<file path="config.mk">
export PLATFORM = ihp-sg13g2
export DESIGN_NAME = uart_tx
export DESIGN_NICKNAME = d
export VERILOG_FILES = /design/src/rtl/uart_pkg.sv /design/src/rtl/uart_tx_fifo.sv /design/src/rtl/uart_tx.sv
export SDC_FILE = /design/constraint.sdc
export NUM_CORES = 1
export LEC_CHECK = 0
export ABC_AREA = 1
export BUFFER_PORTS_ARGS = -buffer_cell sg13g2_buf_2
export CAP_MARGIN = 25
export CORE_MARGIN = 20
export CORE_UTILIZATION = 45
export CTS_CLUSTER_DIAMETER = 60
export DETAILED_ROUTE_END_ITERATION = 6
export PLACE_DENSITY = 0.73
export SYNTH_ARGS = -nofsm -noshare
export SYNTH_HDL_FRONTEND = slang
export SYNTH_SLANG_ARGS = --single-unit
export TNS_END_PERCENT = 20
</file>
<file path="constraint.sdc">
create_clock -name clk_i -period 3.6 [get_ports clk_i]
set_clock_uncertainty 0.1 [all_clocks]
set_input_delay 0.54 -clock clk_i [delete_from_list [all_inputs] [get_ports clk_i]]
set_output_delay 0.54 -clock clk_i [all_outputs]
set_load 0.005 [all_outputs]
</file>
<file path="src/rtl/uart_pkg.sv">
// Shared UART definitions for the transmitter and receiver: FSM encoding,
// datapath widths and the baud divisor computation.
package uart_pkg;

  localparam int BAUD_WIDTH = 16;
  localparam int DATA_WIDTH = 8;

  typedef enum logic [2:0] {
    IDLE   = 3'd0,
    START  = 3'd1,
    DATA   = 3'd2,
    PARITY = 3'd3,
    STOP   = 3'd4
  } uart_state_e;

  // Truncating divide; the remainder is dropped, never accumulated.
  function automatic logic [BAUD_WIDTH-1:0] clks_per_baud(input int unsigned clk_freq,
                                                          input int unsigned baud_rate);
    return BAUD_WIDTH'(clk_freq / baud_rate);
  endfunction

endpackage

</file>
<file path="src/rtl/uart_tx_fifo.sv">
// Single-clock synchronous FIFO; read data is the current head, available
// combinationally so a pop captures it in the same cycle.
module uart_tx_fifo #(
  parameter int DEPTH = 4,
  parameter int WIDTH = 8
) (
  input  logic             clk_i,
  input  logic             rst_i,
  input  logic             wr_i,
  input  logic [WIDTH-1:0] data_i,
  input  logic             rd_i,
  output logic [WIDTH-1:0] data_o,
  output logic             full_o,
  output logic             empty_o
);

  localparam int AW = $clog2(DEPTH);

  logic [WIDTH-1:0] mem_q [DEPTH];
  logic [AW-1:0]    wptr_q, wptr_d;
  logic [AW-1:0]    rptr_q, rptr_d;
  logic [AW:0]      count_q, count_d;
  logic             wr_en, rd_en;

  assign full_o  = (count_q == (AW+1)'(DEPTH));
  assign empty_o = (count_q == '0);
  // A write while full is dropped even if a pop frees a slot in the same cycle.
  assign wr_en   = wr_i & ~full_o;
  assign rd_en   = rd_i & ~empty_o;
  assign data_o  = mem_q[rptr_q];

  always_comb begin
    wptr_d  = wptr_q;
    rptr_d  = rptr_q;
    count_d = count_q;
    if (wr_en) wptr_d = wptr_q + AW'(1);
    if (rd_en) rptr_d = rptr_q + AW'(1);
    case ({wr_en, rd_en})
      2'b10:   count_d = count_q + (AW+1)'(1);
      2'b01:   count_d = count_q - (AW+1)'(1);
      default: count_d = count_q;
    endcase
  end

  always_ff @(posedge clk_i) begin
    if (rst_i) begin
      wptr_q  <= '0;
      rptr_q  <= '0;
      count_q <= '0;
    end else begin
      wptr_q  <= wptr_d;
      rptr_q  <= rptr_d;
      count_q <= count_d;
    end
  end

  always_ff @(posedge clk_i) begin
    if (wr_en) mem_q[wptr_q] <= data_i;
  end

endmodule

</file>
<file path="src/rtl/uart_tx.sv">
// 8N1 UART transmitter with a byte FIFO; back-to-back frames have no idle gap.
// Define UART_TX_PARITY_EN to insert an even parity bit (11-bit frame).
module uart_tx
  import uart_pkg::*;
#(
  parameter int CLK_FREQ   = 65000000,
  parameter int BAUD_RATE  = 115200,
  parameter int FIFO_DEPTH = 4
) (
  input  logic        clk_i,
  input  logic        rst_i,
  input  logic        wr_i,
  input  logic [7:0]  data_i,
  output logic        full_o,
  output logic        busy_o,
  output logic        uart_tx_o,
  output uart_state_e dbg_state_o
);

  localparam logic [BAUD_WIDTH-1:0] CPB       = clks_per_baud(CLK_FREQ, BAUD_RATE);
  localparam logic [BAUD_WIDTH-1:0] BAUD_LAST = CPB - BAUD_WIDTH'(1);

  uart_state_e           state_q, state_d;
  logic [BAUD_WIDTH-1:0] baud_q, baud_d;
  logic [2:0]            bit_q, bit_d;
  logic [DATA_WIDTH-1:0] shift_q, shift_d;
  logic                  line_q, line_d;
`ifdef UART_TX_PARITY_EN
  logic                  par_q, par_d;
`endif

  logic                  fifo_rd, fifo_empty, baud_wrap;
  logic [DATA_WIDTH-1:0] fifo_data;

  uart_tx_fifo #(.DEPTH(FIFO_DEPTH), .WIDTH(DATA_WIDTH)) u_fifo (
    .clk_i   (clk_i),
    .rst_i   (rst_i),
    .wr_i    (wr_i),
    .data_i  (data_i),
    .rd_i    (fifo_rd),
    .data_o  (fifo_data),
    .full_o  (full_o),
    .empty_o (fifo_empty)
  );

  assign baud_wrap   = (baud_q == BAUD_LAST);
  assign busy_o      = (state_q != IDLE) | ~fifo_empty;
  assign uart_tx_o   = line_q;
  assign dbg_state_o = state_q;

  always_comb begin
    state_d = state_q;
    baud_d  = '0;
    bit_d   = bit_q;
    shift_d = shift_q;
    fifo_rd = 1'b0;
`ifdef UART_TX_PARITY_EN
    par_d   = par_q;
`endif
    if (state_q != IDLE) baud_d = baud_wrap ? '0 : baud_q + BAUD_WIDTH'(1);

    case (state_q)
      IDLE: begin
        if (!fifo_empty) begin
          fifo_rd = 1'b1;
          shift_d = fifo_data;
          bit_d   = '0;
`ifdef UART_TX_PARITY_EN
          par_d   = ^fifo_data;
`endif
          state_d = START;
        end
      end
      START: if (baud_wrap) state_d = DATA;
      DATA: begin
        if (baud_wrap) begin
          shift_d = shift_q >> 1;
          if (bit_q == 3'd7) begin
            bit_d = '0;
`ifdef UART_TX_PARITY_EN
            state_d = PARITY;
`else
            state_d = STOP;
`endif
          end else begin
            bit_d = bit_q + 3'd1;
          end
        end
      end
`ifdef UART_TX_PARITY_EN
      PARITY: if (baud_wrap) state_d = STOP;
`endif
      STOP: begin
        // Popping here chains the next start bit with no idle clock.
        if (baud_wrap) begin
          if (!fifo_empty) begin
            fifo_rd = 1'b1;
            shift_d = fifo_data;
            bit_d   = '0;
`ifdef UART_TX_PARITY_EN
            par_d   = ^fifo_data;
`endif
            state_d = START;
          end else begin
            state_d = IDLE;
          end
        end
      end
      default: state_d = IDLE;
    endcase

    // Line is derived from the next state so the register lines up with state_q.
    case (state_d)
      START:   line_d = 1'b0;
      DATA:    line_d = shift_d[0];
`ifdef UART_TX_PARITY_EN
      PARITY:  line_d = par_d;
`endif
      default: line_d = 1'b1;
    endcase
  end

  always_ff @(posedge clk_i) begin
    if (rst_i) begin
      state_q <= IDLE;
      baud_q  <= '0;
      bit_q   <= '0;
      shift_q <= '0;
      line_q  <= 1'b1;
`ifdef UART_TX_PARITY_EN
      par_q   <= 1'b0;
`endif
    end else begin
      state_q <= state_d;
      baud_q  <= baud_d;
      bit_q   <= bit_d;
      shift_q <= shift_d;
      line_q  <= line_d;
`ifdef UART_TX_PARITY_EN
      par_q   <= par_d;
`endif
    end
  end

endmodule

</file>
<file path="ihp-sg13g2_excerpts/config.mk">
# Excerpt of ihp-sg13g2/config.mk
# The design's config.mk overrides what is set with ?=.
export DONT_USE_CELLS += \
sg13g2_lgcp_1 \
sg13g2_sighold \
sg13g2_slgcp_1 \
sg13g2_dfrbp_2
export IO_PLACER_V ?= Metal2
export IO_PLACER_H ?= Metal3
export CORE_MARGIN ?= 17.5
export PLACE_DENSITY ?= 0.65
export MIN_ROUTING_LAYER    ?= Metal2
export MAX_ROUTING_LAYER    ?= Metal5
</file>
<file path="ihp-sg13g2_excerpts/tech.lef">
# Excerpt of ihp-sg13g2/lef/sg13g2_tech.lef
LAYER Metal1
  TYPE ROUTING ;
  DIRECTION HORIZONTAL ;
  PITCH 0.42 ;
  WIDTH 0.16 ;
END Metal1
LAYER Metal2
  TYPE ROUTING ;
  DIRECTION VERTICAL ;
  PITCH 0.48 ;
  WIDTH 0.20 ;
END Metal2
LAYER Metal3
  TYPE ROUTING ;
  DIRECTION HORIZONTAL ;
  PITCH 0.42 ;
  WIDTH 0.20 ;
END Metal3
LAYER Metal4
  TYPE ROUTING ;
  DIRECTION VERTICAL ;
  PITCH 0.48 ;
  WIDTH 0.20 ;
END Metal4
LAYER Metal5
  TYPE ROUTING ;
  DIRECTION HORIZONTAL ;
  PITCH 0.42 ;
  WIDTH 0.20 ;
END Metal5
# Excerpt of ihp-sg13g2/lef/sg13g2_stdcell.lef
SITE CoreSite
  CLASS CORE ;
  SIZE 0.48 BY 3.78 ;
END CoreSite
</file>
<file path="ihp-sg13g2_excerpts/setRC.tcl">
# Excerpt of ihp-sg13g2/setRC.tcl
# Resistance in kohm and capacitance in pF, per um of wire. Final timing uses extracted values instead.
set_layer_rc -layer Metal2 -resistance 2.53519E-03 -capacitance 1.69121E-04
set_layer_rc -layer Metal3 -resistance 1.54329E-03 -capacitance 1.82832E-04
set_layer_rc -layer Metal4 -resistance 6.31424E-04 -capacitance 1.66454E-04
set_layer_rc -layer Metal5 -resistance 6.84051E-04 -capacitance 8.57431E-05
set_wire_rc -signal -resistance 2.07259E-03 -capacitance 1.73072E-04
set_wire_rc -clock -resistance 2.48603E-03 -capacitance 1.44812E-04
</file>
<file path="ihp-sg13g2_excerpts/cells.lib">
/* An excerpt, not the whole library; the values are those that the flow read. It holds, for a
   selection of cell families, the type with the most total area after synthesis (run 1). It also
   covers part of the worst setup path after layout (run 1). Some of that path's arcs have their
   delay table, with only the index points near the path's slews and loads. Of an arc's conditions,
   only those that set its delay on the path are kept. Everything else is left out. */
/* ihp-sg13g2/lib/sg13g2_stdcell_typ_1p20V_25C.lib */
library (sg13g2_stdcell_typ_1p20V_25C) {
  delay_model : table_lookup;
  capacitive_load_unit (1,pf);
  leakage_power_unit : "1pW";
  time_unit : "1ns";
  voltage_unit : "1V";
  nom_temperature : 25;
  nom_voltage : 1.2;
  operating_conditions (sg13g2_stdcell_typ_1p20V_25C) {
    process : 1;
    temperature : 25;
    voltage : 1.2;
  }
  lu_table_template (TIMING_DELAY_7x7ds1) {
    variable_1 : input_net_transition;
    variable_2 : total_output_net_capacitance;
  }
  cell (sg13g2_buf_1) {
    area : 7.2576;
    pin (X) {
      direction : "output";
      function : "A";
      timing () {
        related_pin : "A";
        timing_sense : positive_unate;
        timing_type : combinational;
        cell_rise (TIMING_DELAY_7x7ds1) {
          index_1 ("0.0966, 0.174, 0.3294");
          index_2 ("0.039, 0.0648, 0.108");
          values ( \
            "0.192875, 0.26469, 0.385024", \
            "0.214343, 0.286279, 0.406452", \
            "0.246186, 0.317797, 0.437829" \
          );
        }
      }
    }
    pin (A) {
      direction : "input";
      capacitance : 0.00226339;
    }
  }
  cell (sg13g2_dfrbpq_1) {
    area : 48.9888;
    cell_leakage_power : 510.516;
    pin (Q) {
      direction : "output";
      function : "IQ";
      timing () {
        related_pin : "CLK";
        timing_sense : non_unate;
        timing_type : rising_edge;
        cell_rise (TIMING_DELAY_7x7ds1) {
          index_1 ("0.0186, 0.0966");
          index_2 ("0.001, 0.0234");
          values ( \
            "0.156312, 0.221556", \
            "0.193883, 0.259702" \
          );
        }
      }
    }
    pin (CLK) {
      direction : "input";
      capacitance : 0.00276968;
    }
    pin (D) {
      direction : "input";
      capacitance : 0.00141962;
    }
    pin (RESET_B) {
      direction : "input";
      capacitance : 0.00508666;
    }
    ff (IQ,IQN) {
      clear : "RESET_B'";
      clocked_on : "CLK";
      next_state : "D";
    }
  }
  cell (sg13g2_nand2_1) {
    area : 7.2576;
    cell_leakage_power : 81.2456;
    pin (Y) {
      direction : "output";
      function : "!(A*B)";
      timing () {
        related_pin : "A";
        timing_sense : negative_unate;
        timing_type : combinational;
        cell_fall (TIMING_DELAY_7x7ds1) {
          index_1 ("0.0186, 0.0966");
          index_2 ("0.001, 0.0234");
          values ( \
            "0.0301493, 0.124142", \
            "0.0529312, 0.165599" \
          );
        }
      }
    }
    pin (A) {
      direction : "input";
      capacitance : 0.00288593;
    }
    pin (B) {
      direction : "input";
      capacitance : 0.00297812;
    }
  }
  cell (sg13g2_o21ai_1) {
    area : 9.072;
    cell_leakage_power : 126.64;
    pin (Y) {
      direction : "output";
      function : "!((A1+A2)*B1)";
      timing () {
        related_pin : "B1";
        timing_sense : negative_unate;
        timing_type : combinational;
        when : "(!A1 * A2)";
        cell_rise (TIMING_DELAY_7x7ds1) {
          index_1 ("0.0186, 0.0966, 0.174");
          index_2 ("0.001, 0.0234");
          values ( \
            "0.0262113, 0.103863", \
            "0.049992, 0.147256", \
            "0.0625123, 0.18345" \
          );
        }
      }
    }
    pin (A1) {
      direction : "input";
      capacitance : 0.00337155;
    }
    pin (A2) {
      direction : "input";
      capacitance : 0.0033406;
    }
    pin (B1) {
      direction : "input";
      capacitance : 0.00320963;
    }
  }
}
</file>
# [Word-level counts from Yosys, hierarchy flattened]
# Memories as Yosys holds them, arrays and structs flattened. A register that Yosys moved wholly into a read port is not among the register bits.
# Cells that the tools add are included.
[classes] n_mux=25 reduce_logical=7 n_eq_ne=12 add_sub_neg=6 n_bitwise=6
[op_table] cell="$mux 3" n=9
[op_table] cell="$mux 8" n=3
[op_table] cell="$pmux 8 s3" n=1
[op_table] cell="$add 16x1->16 const B" n=1
[op_table] cell="$eq 16x10->1 const B" n=1
[op_table] cell="$pmux 3 s4" n=1
[op_table] cell="$eq 3x3->1 const B" n=3
[op_table] cell="$pmux 3 s3" n=1
[op_table] cell="$add 3x1->3 const B" n=2
[op_table] cell="$eq 3x1->1 const B" n=2
[op_table] cell="$eq 3x2->1 const B" n=2
[op_table] cell="$logic_not 3->1" n=2
[op_table] cell="$pmux 3 s2" n=1
[op_table] cell="$reduce_bool 3->1" n=2
[op_table] cell="$mux 1" n=5
[op_table] cell="$add 2x1->2 const B" n=2
[op_table] cell="$mux 2" n=2
[op_table] cell="$ne 2x2->1 const B" n=2
[op_table] cell="$pmux 1 s2" n=2
[op_table] cell="$not 1->1" n=3
[op_table] cell="$reduce_and 3->1" n=1
[op_table] cell="$reduce_or 3->1" n=1
[op_table] cell="$sub 3x1->3 const B" n=1
[op_table] cell="$and 1x1->1" n=2
[op_table] cell="other kinds (4)" n=4
[totals] wordCells=66 ff_bits=38 n_memories=1 ram_bits=32
[memory_table] memory="u_fifo.mem_q" words=4 width=8 rd=1 rd_ports_with_merged_regs=1 wr=1 line_no="uart_tx_fifo.sv:19" rtl="logic [WIDTH-1:0] mem_q [DEPTH];"

# [Depth between registers and ports, before layout]
# Gate-level depths: netlist (run 1).
[depth] ltp_word=7 mapped_depth=13

# [By module]
# From an unflattened synthesis (run 1), not the netlist that was laid out.
[hier_totals] cells_unflattened=409 hier_area_um2=6424.2
[by_module_without_submodules] mod="uart_tx_fifo" n_inst=1 area_per_inst_um2=3541.4 cells_per_inst=219 seq_area_each_um2=2008.5
[by_module_without_submodules] mod="uart_tx" n_inst=1 area_per_inst_um2=2882.8 cells_per_inst=190 seq_area_each_um2=1518.7

# [Least setup slack after synthesis (run 1)]
# No wires, ideal clock.
[synth_path] path_type="input port to flip-flop" startpoint="input port rst_i" endpoint="register baud_q[9]" cell_stages=5 required_time_ps=3369 arrival_time_ps=1222 path_buffers=2 path_slack_ps=2148 setup_ps=131 path_cell_list="buf_1 nor3_1 inv_1 buf_1 nor3_1"
[synth_between] elab_chain_cells=1
[synth_rtl] element="start: declaration" line_no="uart_tx.sv:11" rtl="input logic rst_i,"
[synth_rtl] element="$reduce_or 3->1 (no source line)"
[synth_rtl] element="end signal: assignment" line_no="uart_tx.sv:135" rtl="baud_q <= baud_d;"
[synth_rtl] element="end: declaration" line_no="uart_tx.sv:24" rtl="logic [BAUD_WIDTH-1:0] baud_q, baud_d;"
# Every way passes these cells.
# A chain may end at the register's enable or synchronous reset.

# [Worst setup path in the final report (run 1)]
[layout_path] startpoint="register baud_q[0]" endpoint="register line_q (netlist: uart_tx_o)"
[layout_between] elab_chain_cells=5 word_cells_on_any_way=11 cone_classes="eq/ne: 3; mux: 8"
[layout_rtl] element="$eq 16x10->1 (*)" line_no="uart_tx.sv:46" rtl="assign baud_wrap = (baud_q == BAUD_LAST);"
[layout_rtl] element="$mux 3 (on tied branches)" line_no="uart_tx.sv:95, uart_tx.sv:74, uart_tx.sv:76"
[layout_rtl] element="$pmux 3 s4" line_no="uart_tx.sv:62" rtl="case (state_q)"
[layout_rtl] element="$eq 3x2->1 or $eq 3x1->1 (tied branches)" line_no="uart_tx.sv:113" rtl="case (state_d)"
[layout_rtl] element="$pmux 1 s2 (*)" line_no="uart_tx.sv:113"
[layout_rtl] element="end signal: assignment" line_no="uart_tx.sv:138" rtl="line_q <= line_d;"
[layout_rtl] element="end: declaration" line_no="uart_tx.sv:27" rtl="logic line_q, line_d;"
# Every way passes the cells marked *; elsewhere a longest branch is shown, timed or not. The select of a mux whose other input is x is not followed.

# [Use of the excerpt's cells after synthesis (run 1)]
[synth_cells_by_type] lib_cell="dfrbpq_1" n=72 area_um2=3527.2
[synth_cells_by_type] lib_cell="nand2_1" n=80 area_um2=580.6
[synth_cells_by_type] lib_cell="o21ai_1" n=44 area_um2=399.2
[synth_cells_by_type] lib_cell="buf_1" n=13 area_um2=94.3
[synth_cells_by_type] lib_cell="other types (19)" n=182 area_um2=1509.0
[synth_cells_by_type] lib_cell="total" n=391 area_um2=6110.3

# [Worst setup path after layout (run 1), arc by arc]
# With extracted wires. A load is pins plus wire; the timer also models wire resistance, so a delay can differ from the table's value at that load.
[layout_path_start] path_type="flip-flop to flip-flop" launch_clock_arrival_ns=0.3343
[layout_arcs] lib_cell="dfrbpq_1" pins="CLK->Q" edge_in_out="rise->rise" input_wire_delay_ns=0.0000 in_slew_ns=0.0334 fanout=3 output_load_pF=0.0153 cell_delay_ns=0.2051 t_out_ns=0.5394
[layout_arcs] lib_cell="nand2_2" pins="B->Y" edge_in_out="rise->fall" input_wire_delay_ns=0.0000 in_slew_ns=0.0703 fanout=4 output_load_pF=0.0209 cell_delay_ns=0.0962 t_out_ns=0.6356
[layout_arcs] lib_cell="inv_1" pins="A->Y" edge_in_out="fall->rise" input_wire_delay_ns=0.0003 in_slew_ns=0.0766 fanout=3 output_load_pF=0.0132 cell_delay_ns=0.0793 t_out_ns=0.7152
[layout_arcs] lib_cell="nand2_1" pins="A->Y" edge_in_out="rise->fall" input_wire_delay_ns=0.0001 in_slew_ns=0.0697 fanout=2 output_load_pF=0.0102 cell_delay_ns=0.0887 t_out_ns=0.8041
[layout_arcs] lib_cell="nor3_1" pins="A->Y" edge_in_out="fall->rise" input_wire_delay_ns=0.0001 in_slew_ns=0.0749 fanout=1 output_load_pF=0.0073 cell_delay_ns=0.1516 t_out_ns=0.9558
[layout_arcs] lib_cell="nand2_2" pins="A->Y" edge_in_out="rise->fall" input_wire_delay_ns=0.0001 in_slew_ns=0.1332 fanout=6 output_load_pF=0.0245 cell_delay_ns=0.1219 t_out_ns=1.0778
[layout_arcs] lib_cell="nand2_1" pins="A->Y" edge_in_out="fall->rise" input_wire_delay_ns=0.0004 in_slew_ns=0.0998 fanout=1 output_load_pF=0.0039 cell_delay_ns=0.0553 t_out_ns=1.1336
[layout_arcs] lib_cell="nand2_1" pins="A->Y" edge_in_out="rise->fall" input_wire_delay_ns=0.0000 in_slew_ns=0.0417 fanout=3 output_load_pF=0.0112 cell_delay_ns=0.0821 t_out_ns=1.2157
[layout_arcs] lib_cell="nor2_1" pins="B->Y" edge_in_out="fall->rise" input_wire_delay_ns=0.0001 in_slew_ns=0.0890 fanout=4 output_load_pF=0.0174 cell_delay_ns=0.1609 t_out_ns=1.3767
[layout_arcs] lib_cell="buf_1" pins="A->X" edge_in_out="rise->rise" input_wire_delay_ns=0.0002 in_slew_ns=0.1628 fanout=8 output_load_pF=0.0394 cell_delay_ns=0.2117 t_out_ns=1.5886
[layout_arcs] lib_cell="a22oi_1" pins="B2->Y" edge_in_out="rise->fall" input_wire_delay_ns=0.0008 in_slew_ns=0.1660 fanout=1 output_load_pF=0.0060 cell_delay_ns=0.1015 t_out_ns=1.6909
[layout_arcs] lib_cell="o21ai_1" pins="B1->Y" edge_in_out="fall->rise" input_wire_delay_ns=0.0001 in_slew_ns=0.0856 fanout=2 output_load_pF=0.0095 cell_delay_ns=0.0824 t_out_ns=1.7734
[layout_arcs] lib_cell="nor2_1" pins="B->Y" edge_in_out="rise->fall" input_wire_delay_ns=0.0001 in_slew_ns=0.1294 fanout=1 output_load_pF=0.0037 cell_delay_ns=0.0583 t_out_ns=1.8318
[layout_arcs] lib_cell="nor2_1" pins="B->Y" edge_in_out="fall->rise" input_wire_delay_ns=0.0000 in_slew_ns=0.0386 fanout=1 output_load_pF=0.0033 cell_delay_ns=0.0554 t_out_ns=1.8872
[layout_path_end] arrival_time_ns=1.8872 required_time_ns=3.7147 path_slack_ns=1.8275

==> results of run 1 <==
-- flip-flops by register name, summed over array words and instances (netlist names), named ones only --
register	flops
baud_q	16
bit_q	3
u_fifo.count_q	3
dbg_state_o	3
uart_tx_o	1
shift_q	8
u_fifo.rptr_q	2
u_fifo.mem_q	32
u_fifo.wptr_q	2
-- worst max-delay path, cell delays in order (launching register included) --
cell and delay (ns):
dfrbpq_1 0.21, nand2_2 0.10, inv_1 0.08, nand2_1 0.09
nor3_1 0.15, nand2_2 0.12, nand2_1 0.06, nand2_1 0.08
nor2_1 0.16, buf_1 0.21, a22oi_1 0.10, o21ai_1 0.08
nor2_1 0.06, nor2_1 0.06
-- per-stage QoR --
step | instances | area (um^2)
floorplan | 462 | 6630
global placement | 482 | 6800
detailed placement | 482 | 6800
CTS | 507 | 7230
global route | 507 | 7230
finish | 507 | 7230
-- worst max path at each step --
stage | startpoint | end | slack (ns) | depth (start not counted)
2_1_floorplan | rst_i | baud_q[9]$_SDFF_PP0_ | 2.15 | 5
5_1_grt | baud_q[0]$_SDFF_PP0_ | uart_tx_o$_SDFF_PP1_ | 1.65 | 13
3_3_place_gp | baud_q[0]$_SDFF_PP0_ | shift_q[0]$_SDFF_PP0_ | 1.90 | 12
6_report | baud_q[0]$_SDFF_PP0_ | uart_tx_o$_SDFF_PP1_ | 1.83 | 13
4_1_cts | baud_q[0]$_SDFF_PP0_ | uart_tx_o$_SDFF_PP1_ | 1.81 | 13
3_5_place_dp | baud_q[0]$_SDFF_PP0_ | uart_tx_o$_SDFF_PP1_ | 1.83 | 13
-- layout by cell type, fill, tap and decap left out, drive strengths merged --
cell and n:
tiehi 72, nor2b 6, nand4 4, a21oi 30
nor2 32, nand2b 3, and3 1, inv 54
nor3 25, buf 51, nand2 84, dfrbpq 72
nand3 9, nor4 1, o21ai 44, a22oi 16
and2 2, xor2 1
-- final cells by class --
cell class | count | share of cell area
clock buffer | 17 | 0.0542
tie | 72 | 0.0722
timing repair buffer | 34 | 0.0381
clock inverter | 8 | 0.00602
inverter | 46 | 0.0346
sequential | 72 | 0.488
multi-input combinational | 258 | 0.307
-- power breakdown --
group / internal [uW] / switching [uW]
clock: 341 / 216
combinational: 155 / 268
sequential: 1340 / 70.5
-- Yosys cell counts --
cell type,n,share of area
nor4_1,1,0.0018
tiehi,1,0.0012
a22oi_1,16,0.028
nor3_1,22,0.033
nor3_2,3,0.0080
and2_1,2,0.0030
nor2_1,32,0.038
inv_1,46,0.041
dfrbpq_1,72,0.58
nand3_1,9,0.013
nand2_2,4,0.0071
o21ai_1,44,0.065
nor2b_2,1,0.0021
and3_1,1,0.0021
a21oi_1,30,0.045
nand4_1,4,0.0071
nand2b_1,2,0.0030
nor2b_1,5,0.0074
buf_2,1,0.0015
nand2_1,80,0.095
nand2b_2,1,0.0024
xor2_1,1,0.0024
buf_1,13,0.015
-- cells by family after synthesis --
family	after synthesis	synth area share
buf+inv	60	0.0579
other cells	1	0.00119
simple gates	167	0.223
flops	72	0.577
xor+xnor	1	0.00238
compound gates	90	0.138
-- routing by layer --
| metal | global-route usage | wire length (um) |
|---|---|---|
| Metal4 | 0 | 96 |
| Metal3 | 0.0883 | 4030 |
| Metal2 | 0.140 | 5060 |
| Metal5 | 0 | 0 |
==> results.md, run 1 <==
- Hold Fails Final Rpt: 0
- RSZ-0062 raised after global routing: no
- Final Slew Violations: 0
- Final period utilization: 0.492
- Synth Cell Area: 0.00611 mm^2
- Netlist cell types: 23
- Nets: 512
- CTS H-tree lvls: 4
- Final min period: 1.77 ns
- Postcts setup bufs: 0
- Worst r2r path cells: 13
- Final core utilization: 0.549
- Total negative slack: 0 ns
- CTS Hold Bufs: 0
- Min-delay worst type: reg -> reg
- Largest net degree at the start of global routing: 17
- Antenna Diode Count: 0
- Initial DRC Count: 91
- Placed wire-length estimate: 7.06 mm
- Share of layout cells above drive strength 1: 0.0828
- GP Congestion: 0.471
- Slew at the pin closest to its max-slew limit: 0.418 ns
- GRT Overall Usage: 0.0556
- CTS tree: built
- Clock Pin Slew Worst Setup and Hold Paths: 0.03 ns
- Initial antenna violation count: 0
- Initial Utilization: 0.464
- Reg2Reg Launch Point: baud_q[0]$_SDFF_PP0_
- Area of the multi-input gates: 0.00222 mm^2
- Min-Delay Endpoint: u_fifo.mem_q[1][7]$_DFFE_PP_
- Hold depth: 2
- Vias in the first global route: 2836
- Average size of a mapped cell: 15.6 um^2
- Critical path fanouts, max: 8
- HP Start: u_fifo.mem_q[1][7]$_DFFE_PP_
- First-pass GRT wire length: 15.5 mm
- Worst setup SP type: flip-flop
- Pleak: 0.399 uW
- Post-Route WL: 9.19 mm
- Core Region: 0.0132 mm^2
- Die height: 157 um
- TritonRoute pass-1 iters: 4
- IO Count: 17
- Die footprint: 0.0245 mm^2
- Final worst slack: 1.83 ns
- Wirelength per Cell: 18.1 um
- Post-cts sizing count: 0
- Worst vdd ir: 0.00324 V
- FF+latch count, synth: 72
- Worst slack at placement: 1.83 ns
- Hold slack final: 0.189 ns
- Setup Viol. Count Final: 0
- PwrDens: 331 mW/mm^2
- Syn. warnings: 1
- Status: complete, but fails checks
- Rows: 30
- Fill count: 750
- P&R area growth vs syn: 18.4%
- Routed Antenna Nets: 0
- FF-to-FF setup slack: 1.83 ns
- Reg2reg end: uart_tx_o$_SDFF_PP1_
- Max-fanout violation count: 1
- Clock Root Buffer: buf_4
- Failing checks: fanout limit
- Grt ovf: 0
- Via count: 2748
- Via density: 5.42
- Port Buffers: 16
- Relative slew slack: 0.833
- Worst skew pair latency: 0.33 ns
- Final Total Pwr: 2390 uW
- Reg area: 0.00353 mm^2
- # Taps: 0
- Chip Width: 157 um
- CP endpoint kind: flip-flop
- WP data required: 3.71 ns
- Cells after Synth: 391
- Clock Sink Count: 72
- Worst EP arrival: 1.89 ns
- Register area share after synthesis: 0.577
- Maximum buffer depth of the clock tree: 2
- Inserted Clock Buffers: 17
- Max Fclk: 564 MHz
- DRC: 0
- Max Cap Viol: 0
- Crit path kind: reg -> reg
(Power assumes the default switching activity.)
==> inputs of run 2 (changes only) <==
clock period = 1.7 ns   (was 3.6 ns; I/O delays follow)
==> results.md, run 2 (synthesis gave the netlist of run 1 again) <==
- DRC: 0 (unchanged)
- Final Total Pwr: 5090 uW (+110%)
- Final min period: 1.57 ns (-0.200 ns)
- # Taps: 0 (unchanged)
- Reg power frac: 0.589 (about the same)
- CTS Hold Bufs: 0 (unchanged)
- Clock Pin Slew Worst Setup and Hold Paths: 0.03 ns (about the same)
- First-pass GRT wire length: 15.9 mm (+2.8%)
- Crit-path cells: nand2_2, inv_1, nand2_1, nor3_2, nand2_2, nand2_1, nand2_1, inv_1, nand2_1, nand2_1, nor2b_2, xor2_1, nor2_1
- Antenna Diode Count: 0 (unchanged)
- Area of the multi-input gates: 0.00223 mm^2 (+0.49%)
- Vias in the first global route: 2764 (-2.5%)
- Status: complete, but fails checks
- Post-Route WL: 9.64 mm (+4.9%)
- Placed wire-length estimate: 7.37 mm (+4.3%)
- TritonRoute pass-1 iters: 4 (unchanged)
- Rows: 30 (unchanged)
- Via count: 2750 (+0.073%)
- Initial antenna violation count: 0 (unchanged)
- Reg2Reg Launch Point: baud_q[0]$_SDFF_PP0_
- Final core utilization: 0.555 (+0.00537)
- Sw Share: 0.233 (+0.00145)
- Combinational fraction of design power: 0.181 (+0.004)
- Crit-path slowest cell: dfrbpq_1
- CTS tree: built
- Routed Antenna Nets: 0 (unchanged)
- P&R area growth vs syn: 19.5%
- Share of layout cells above drive strength 1: 0.0895 (+0.00665)
- Pint: 3900 uW (+110%)
- Worst EP arrival: 1.69 ns (-0.20 ns)
- Worst setup SP type: flip-flop
- Relative slew slack: 0.873 (+0.0399)
- Hold Fails Final Rpt: 0 (unchanged)
- GRT Overall Usage: 0.0576 (+0.00194)
- Clock Sink Count: 72 (unchanged)
- Inserted Clock Buffers: 17 (unchanged)
- Pleak: 0.401 uW (+0.30%)
- Min-delay worst type: in -> reg
- CTS H-tree lvls: 4 (unchanged)
- Chip Width: 157 um (unchanged)
- Initial DRC Count: 150 (+65%)
- Hold depth: 2 (unchanged)
- NetSw: 1190 uW (+110%)
- Core Region: 0.0132 mm^2 (unchanged)
- Wirelength per Cell: 18.7 um (+3.4%)
- Max Cap Viol: 0 (unchanged)
- Min-Delay Endpoint: u_fifo.wptr_q[1]$_SDFFE_PP0P_
- Reg2reg end: u_fifo.count_q[0]$_SDFFE_PP0P_
- PwrDens: 697 mW/mm^2 (+110%)
- Most frequent cells in the layout: nand2_1, dfrbpq_1, tiehi
- Max-fanout violation count: 1 (unchanged)
- Fill count: 720 (-4.0%)
- Slew at the pin closest to its max-slew limit: 0.318 ns (-0.100 ns)
- Nets: 519 (+1.4%)
- Worst vdd ir: 0.00799 V (+150%)
- Critical path fanouts, max: 4 (-4)
- Hold slack final: 0.0208 ns (-0.168 ns)
- Top flop regs: u_fifo.mem_q: 32 flops, baud_q: 16 flops, shift_q: 8 flops
- Worst skew pair latency: 0.33 ns (about the same)
- Failing checks: fanout limit
- FF-to-FF setup slack: 0.13 ns (-1.70 ns)
- Die height: 157 um (unchanged)
- Final Slew Violations: 0 (unchanged)
- Max Fclk: 636 MHz (+13%)
- GP Congestion: 0.472 (+0.32%)
- Most flops, register: u_fifo.mem_q
- Final period utilization: 0.925 (+0.432)
- Port Buffers: 16 (unchanged)
- Clock Root Buffer: buf_4
- Grt ovf: 0 (unchanged)
- Largest register FFs: 32 (unchanged)
- Top cell by count, worst path: nand2_1
- HP Start: rst_i
- Via density: 5.35 (-1.3%)
- Worst r2r path cells: 13 (unchanged)
- WP data required: 1.82 ns (-1.89 ns)
- Clk pwr share: 0.230 (-0.003)
- Setup Viol. Count Final: 0 (unchanged)
- Crit path kind: reg -> reg
- Reg area: 0.00353 mm^2 (unchanged)
- Initial Utilization: 0.464 (unchanged)
- Maximum buffer depth of the clock tree: 2 (unchanged)
- CP endpoint kind: flip-flop
- IO Count: 17 (unchanged)
- Largest net degree at the start of global routing: 17 (unchanged)
- RSZ-0062 raised after global routing: yes
- Die footprint: 0.0245 mm^2 (unchanged)
- Max incr delay on CP: 0.20 ns (about the same)
- Commonest non-fill, non-tap cell in the layout: nand2_1
[run 2: cell types whose count changed in the layout (fill, tap and decap cells not counted)]
cell     previous run  this run
buf_1              18        23
nor3_2              3         4
buf_2              16        17
buf_4               1         2
nor2b_2             1         2
nor3_1             22        21
nor2b_1             5         4
[run 2: metrics by stage]
| stage | worst slack (ns) | instance area [um^2] | instances | setup TNS, ns |
|---|---|---|---|---|
| finish | 0.128 | 7300 | 514 | 0 |
| global route | -0.0123 | 7300 | 514 | -0.0143 |
| CTS | 0.0755 | 7290 | 513 | 0 |
| detailed placement | 0.0813 | 6850 | 488 | 0 |
| global placement | 0.185 | 6850 | 488 | 0 |
| floorplan | 0.258 | 6630 | 462 | 0 |
[run 2: worst max path at each step]
stage                         startpoint                              to  slack [ns]
floorplan           baud_q[0]$_SDFF_PP0_           baud_q[15]$_SDFF_PP0_        0.26
global placement    baud_q[0]$_SDFF_PP0_  u_fifo.count_q[0]$_SDFFE_PP0P_        0.19
detailed placement  baud_q[0]$_SDFF_PP0_  u_fifo.count_q[0]$_SDFFE_PP0P_        0.08
CTS                 baud_q[0]$_SDFF_PP0_  u_fifo.count_q[0]$_SDFFE_PP0P_        0.08
global route        baud_q[2]$_SDFF_PP0_           baud_q[15]$_SDFF_PP0_       -0.01
finish              baud_q[0]$_SDFF_PP0_  u_fifo.count_q[0]$_SDFFE_PP0P_        0.13
[run 2: layer usage]
metal   up-vias  wire length (um)  GRT usage
Metal4        0               220          0
Metal2     1189              5350      0.147
Metal5        -                 0          0
Metal1     1511                 -          -
Metal3       50              4060     0.0898
[run 2: what timing repair did]
| item | in CTS | in global routing |
|---|---|---|
| setup buffers | 0 | 1 |
| endpoints found under the hold margin | 0 | 0 |
| gates resized for setup | 0 | 2 |
| endpoints found under the setup margin | 0 | 13 |
[run 2: power by group through the flow]
stage / registers [uW] / clock network, uW / logic, uW
floorplan: 2970 / 0 / 669
global placement: 3010 / 0 / 879
detailed placement: 3020 / 0 / 919
CTS: 3000 / 1190 / 923
global route: 3030 / 1270 / 1060
finish: 3000 / 1170 / 923
[run 2: worst max-delay path, delay by kind of cell, from the launching register on]
family	cells	cell delay, ns
buffers and inverters	2	0.14
xor gates and xnor gates	1	0.12
DFF	1	0.20
and+or+nand+nor	10	0.89
[run 2: area by class of cell]
cell class,count,area share
inverter,46,0.0343
clock buffer,17,0.0537
timing repair buffer,41,0.0460
tie,72,0.0715
sequential,72,0.483
multi-input combinational,258,0.306
clock inverter,8,0.00596
==> inputs of run 3 (changes only) <==
CORE_MARGIN = 22   (was 20)
PLACE_DENSITY = 0.63   (was 0.73)
==> results.md, run 3 (synthesis gave the netlist of run 1 again) <==
- RSZ-0062 raised after global routing: yes
- Most frequent cells in the layout: nand2_1, dfrbpq_1, tiehi
- Max incr delay on CP: 0.21 ns (about the same)
- IO Count: 17 (unchanged)
- Clock Pin Slew Worst Setup and Hold Paths: 0.03 ns (about the same)
- First-pass GRT wire length: 15.9 mm (about the same)
- Reg area: 0.00353 mm^2 (unchanged)
- Top cell by count, worst path: nand2_1
- Nets: 520 (+0.19%)
- CTS tree: built
- Postcts setup bufs: 0 (unchanged)
- HP Start: rst_i
- Worst skew pair latency: 0.33 ns (about the same)
- Fill count: 748 (+3.9%)
- Placed wire-length estimate: 7.40 mm (+0.37%)
- Crit-path slowest cell: dfrbpq_1
- P&R area growth vs syn: 19.8%
- Pleak: 0.395 uW (-1.5%)
- Worst r2r path cells: 13 (unchanged)
- GP Congestion: 0.492 (+4.2%)
- Vias in the first global route: 2862 (+3.5%)
- Port Buffers: 16 (unchanged)
- Grt ovf: 0 (unchanged)
- CTS H-tree lvls: 4 (unchanged)
- Metal3 wire len: 4.26 mm (+4.9%)
- TritonRoute pass-1 iters: 4 (unchanged)
- Worst vdd ir: 0.00619 V (-23%)
- Via count: 2783 (+1.2%)
- Relative slew slack: 0.855 (-0.0185)
- Largest net degree at the start of global routing: 17 (unchanged)
- Final period utilization: 0.940 (+0.0152)
- Via density: 5.40 (+1.0%)
- FF-to-FF setup slack: 0.10 ns (-0.03 ns)
- Inserted Clock Buffers: 17 (unchanged)
- Failing checks: fanout limit
- Reg2Reg Launch Point: baud_q[0]$_SDFF_PP0_
- Routed Antenna Nets: 0 (unchanged)
- Commonest non-fill, non-tap cell in the layout: nand2_1
- Min-delay worst type: in -> reg
- Min-Delay Endpoint: u_fifo.wptr_q[1]$_SDFFE_PP0P_
- Final worst slack: 0.102 ns (-0.0258 ns)
- Max-fanout violation count: 1 (unchanged)
- Hold slack final: 0.0236 ns (+0.00280 ns)
- Worst EP arrival: 1.69 ns (about the same)
- Status: complete, but fails checks
- Clock Sink Count: 72 (unchanged)
- Final core utilization: 0.556 (+0.00124)
- Reg2reg end: u_fifo.count_q[1]$_SDFFE_PP0P_
- GRT Overall Usage: 0.0535 (-0.00408)
- Maximum buffer depth of the clock tree: 2 (unchanged)
- WP data required: 1.80 ns (-0.02 ns)
- Wirelength per Cell: 18.4 um (-1.6%)
- Setup Viol. Count Final: 0 (unchanged)
- Max Fclk: 626 MHz (-1.6%)
- Crit-path cells: nand2_2, inv_1, nand2_1, nor3_2, nand2_2, nand2_1, nand2_1, inv_1, nand2_1, nand2_1, nor2b_2, nand2_1, a21oi_1
- Final min period: 1.60 ns (+0.0258 ns)
- Initial DRC Count: 99 (-34%)
- Total negative slack: 0 ns (unchanged)
- DRC: 0 (unchanged)
- # Taps: 0 (unchanged)
- Slew at the pin closest to its max-slew limit: 0.364 ns (+0.0463 ns)
- Core Region: 0.0132 mm^2 (unchanged)
- Chip Width: 161 um (+2.6%)
- Antenna Diode Count: 0 (unchanged)
- Hold depth: 2 (unchanged)
- Area of the multi-input gates: 0.00224 mm^2 (+0.16%)
- Worst slack at placement: 0.0682 ns (-0.0131 ns)
- Crit path kind: reg -> reg
- Die footprint: 0.0258 mm^2 (+5.2%)
- Metal2 WL: 4.98 mm (-6.9%)
- Top flop regs: u_fifo.mem_q: 32 flops, baud_q: 16 flops, shift_q: 8 flops
- CTS Hold Bufs: 0 (unchanged)
- Rows: 30 (unchanged)
- Post-cts sizing count: 0 (unchanged)
- Initial Utilization: 0.464 (unchanged)
- Max Cap Viol: 0 (unchanged)
- Initial antenna violation count: 0 (unchanged)
- PwrDens: 696 mW/mm^2 (-0.11%)
- Worst setup SP type: flip-flop
- Clock Root Buffer: buf_4
- Most flops, register: u_fifo.mem_q
- Die height: 161 um (+2.6%)
- Largest register FFs: 32 (unchanged)
- CP endpoint kind: flip-flop
- Wire length on Metal4: 253 um (+15%)
- Critical path fanouts, max: 6 (+2)
- Hold Fails Final Rpt: 0 (unchanged)
- Final Slew Violations: 0 (unchanged)
- Share of layout cells above drive strength 1: 0.0913 (+0.00177)
- Post-Route WL: 9.50 mm (-1.4%)
-- run 3: worst max-delay path, delay by kind of cell (launching register included) --
family                 cells  cell delay (ns)
and+or+nand+nor           10             0.92
DFF                        1             0.21
buffers and inverters      2             0.14
AOI/OAI and AO/OA          1             0.09
-- run 3: cell type report --
cell class,instances,share of cell area
Clock buffer,17,0.0535
Clock inverter,8,0.00595
Inverter,46,0.0342
Multi-Input combinational cell,258,0.306
Sequential cell,72,0.482
Tie cell,72,0.0714
Timing Repair Buffer,42,0.0476
-- run 3: per-layer routing --
metal,share of wire,global-route usage
Metal3,0.45,0.0875
Metal2,0.52,0.130
Metal5,0,0
Metal4,0.027,0.00141
-- run 3: stage by stage --
stage               power, uW  instance area (um^2)  instances
floorplan                3630                  6630        462
CTS                      5120                  7310        515
global route             5360                  7320        515
global placement         3910                  6870        490
detailed placement       3940                  6870        490
finish                   5100                  7320        515
-- run 3: worst max-delay path by stage --
stage | start | to | slack (ns) | depth (start not counted)
floorplan | baud_q[0]$_SDFF_PP0_ | baud_q[15]$_SDFF_PP0_ | 0.26 | 9
global placement | baud_q[0]$_SDFF_PP0_ | shift_q[6]$_SDFFE_PP0P_ | 0.12 | 11
detailed placement | baud_q[0]$_SDFF_PP0_ | u_fifo.rptr_q[1]$_SDFFE_PP0P_ | 0.07 | 12
CTS | baud_q[0]$_SDFF_PP0_ | flip-flop | 0.06 | 12
global route | baud_q[2]$_SDFF_PP0_ | baud_q[13]$_SDFF_PP0_ | -0.03 | 9
finish | baud_q[0]$_SDFF_PP0_ | u_fifo.count_q[1]$_SDFFE_PP0P_ | 0.10 | 13
-- run 3: report_power, final --
group          total [uW]  switching, uW  internal [uW]
clock network        1170            450            722
registers            3000            158           2840
logic                 922            583            339
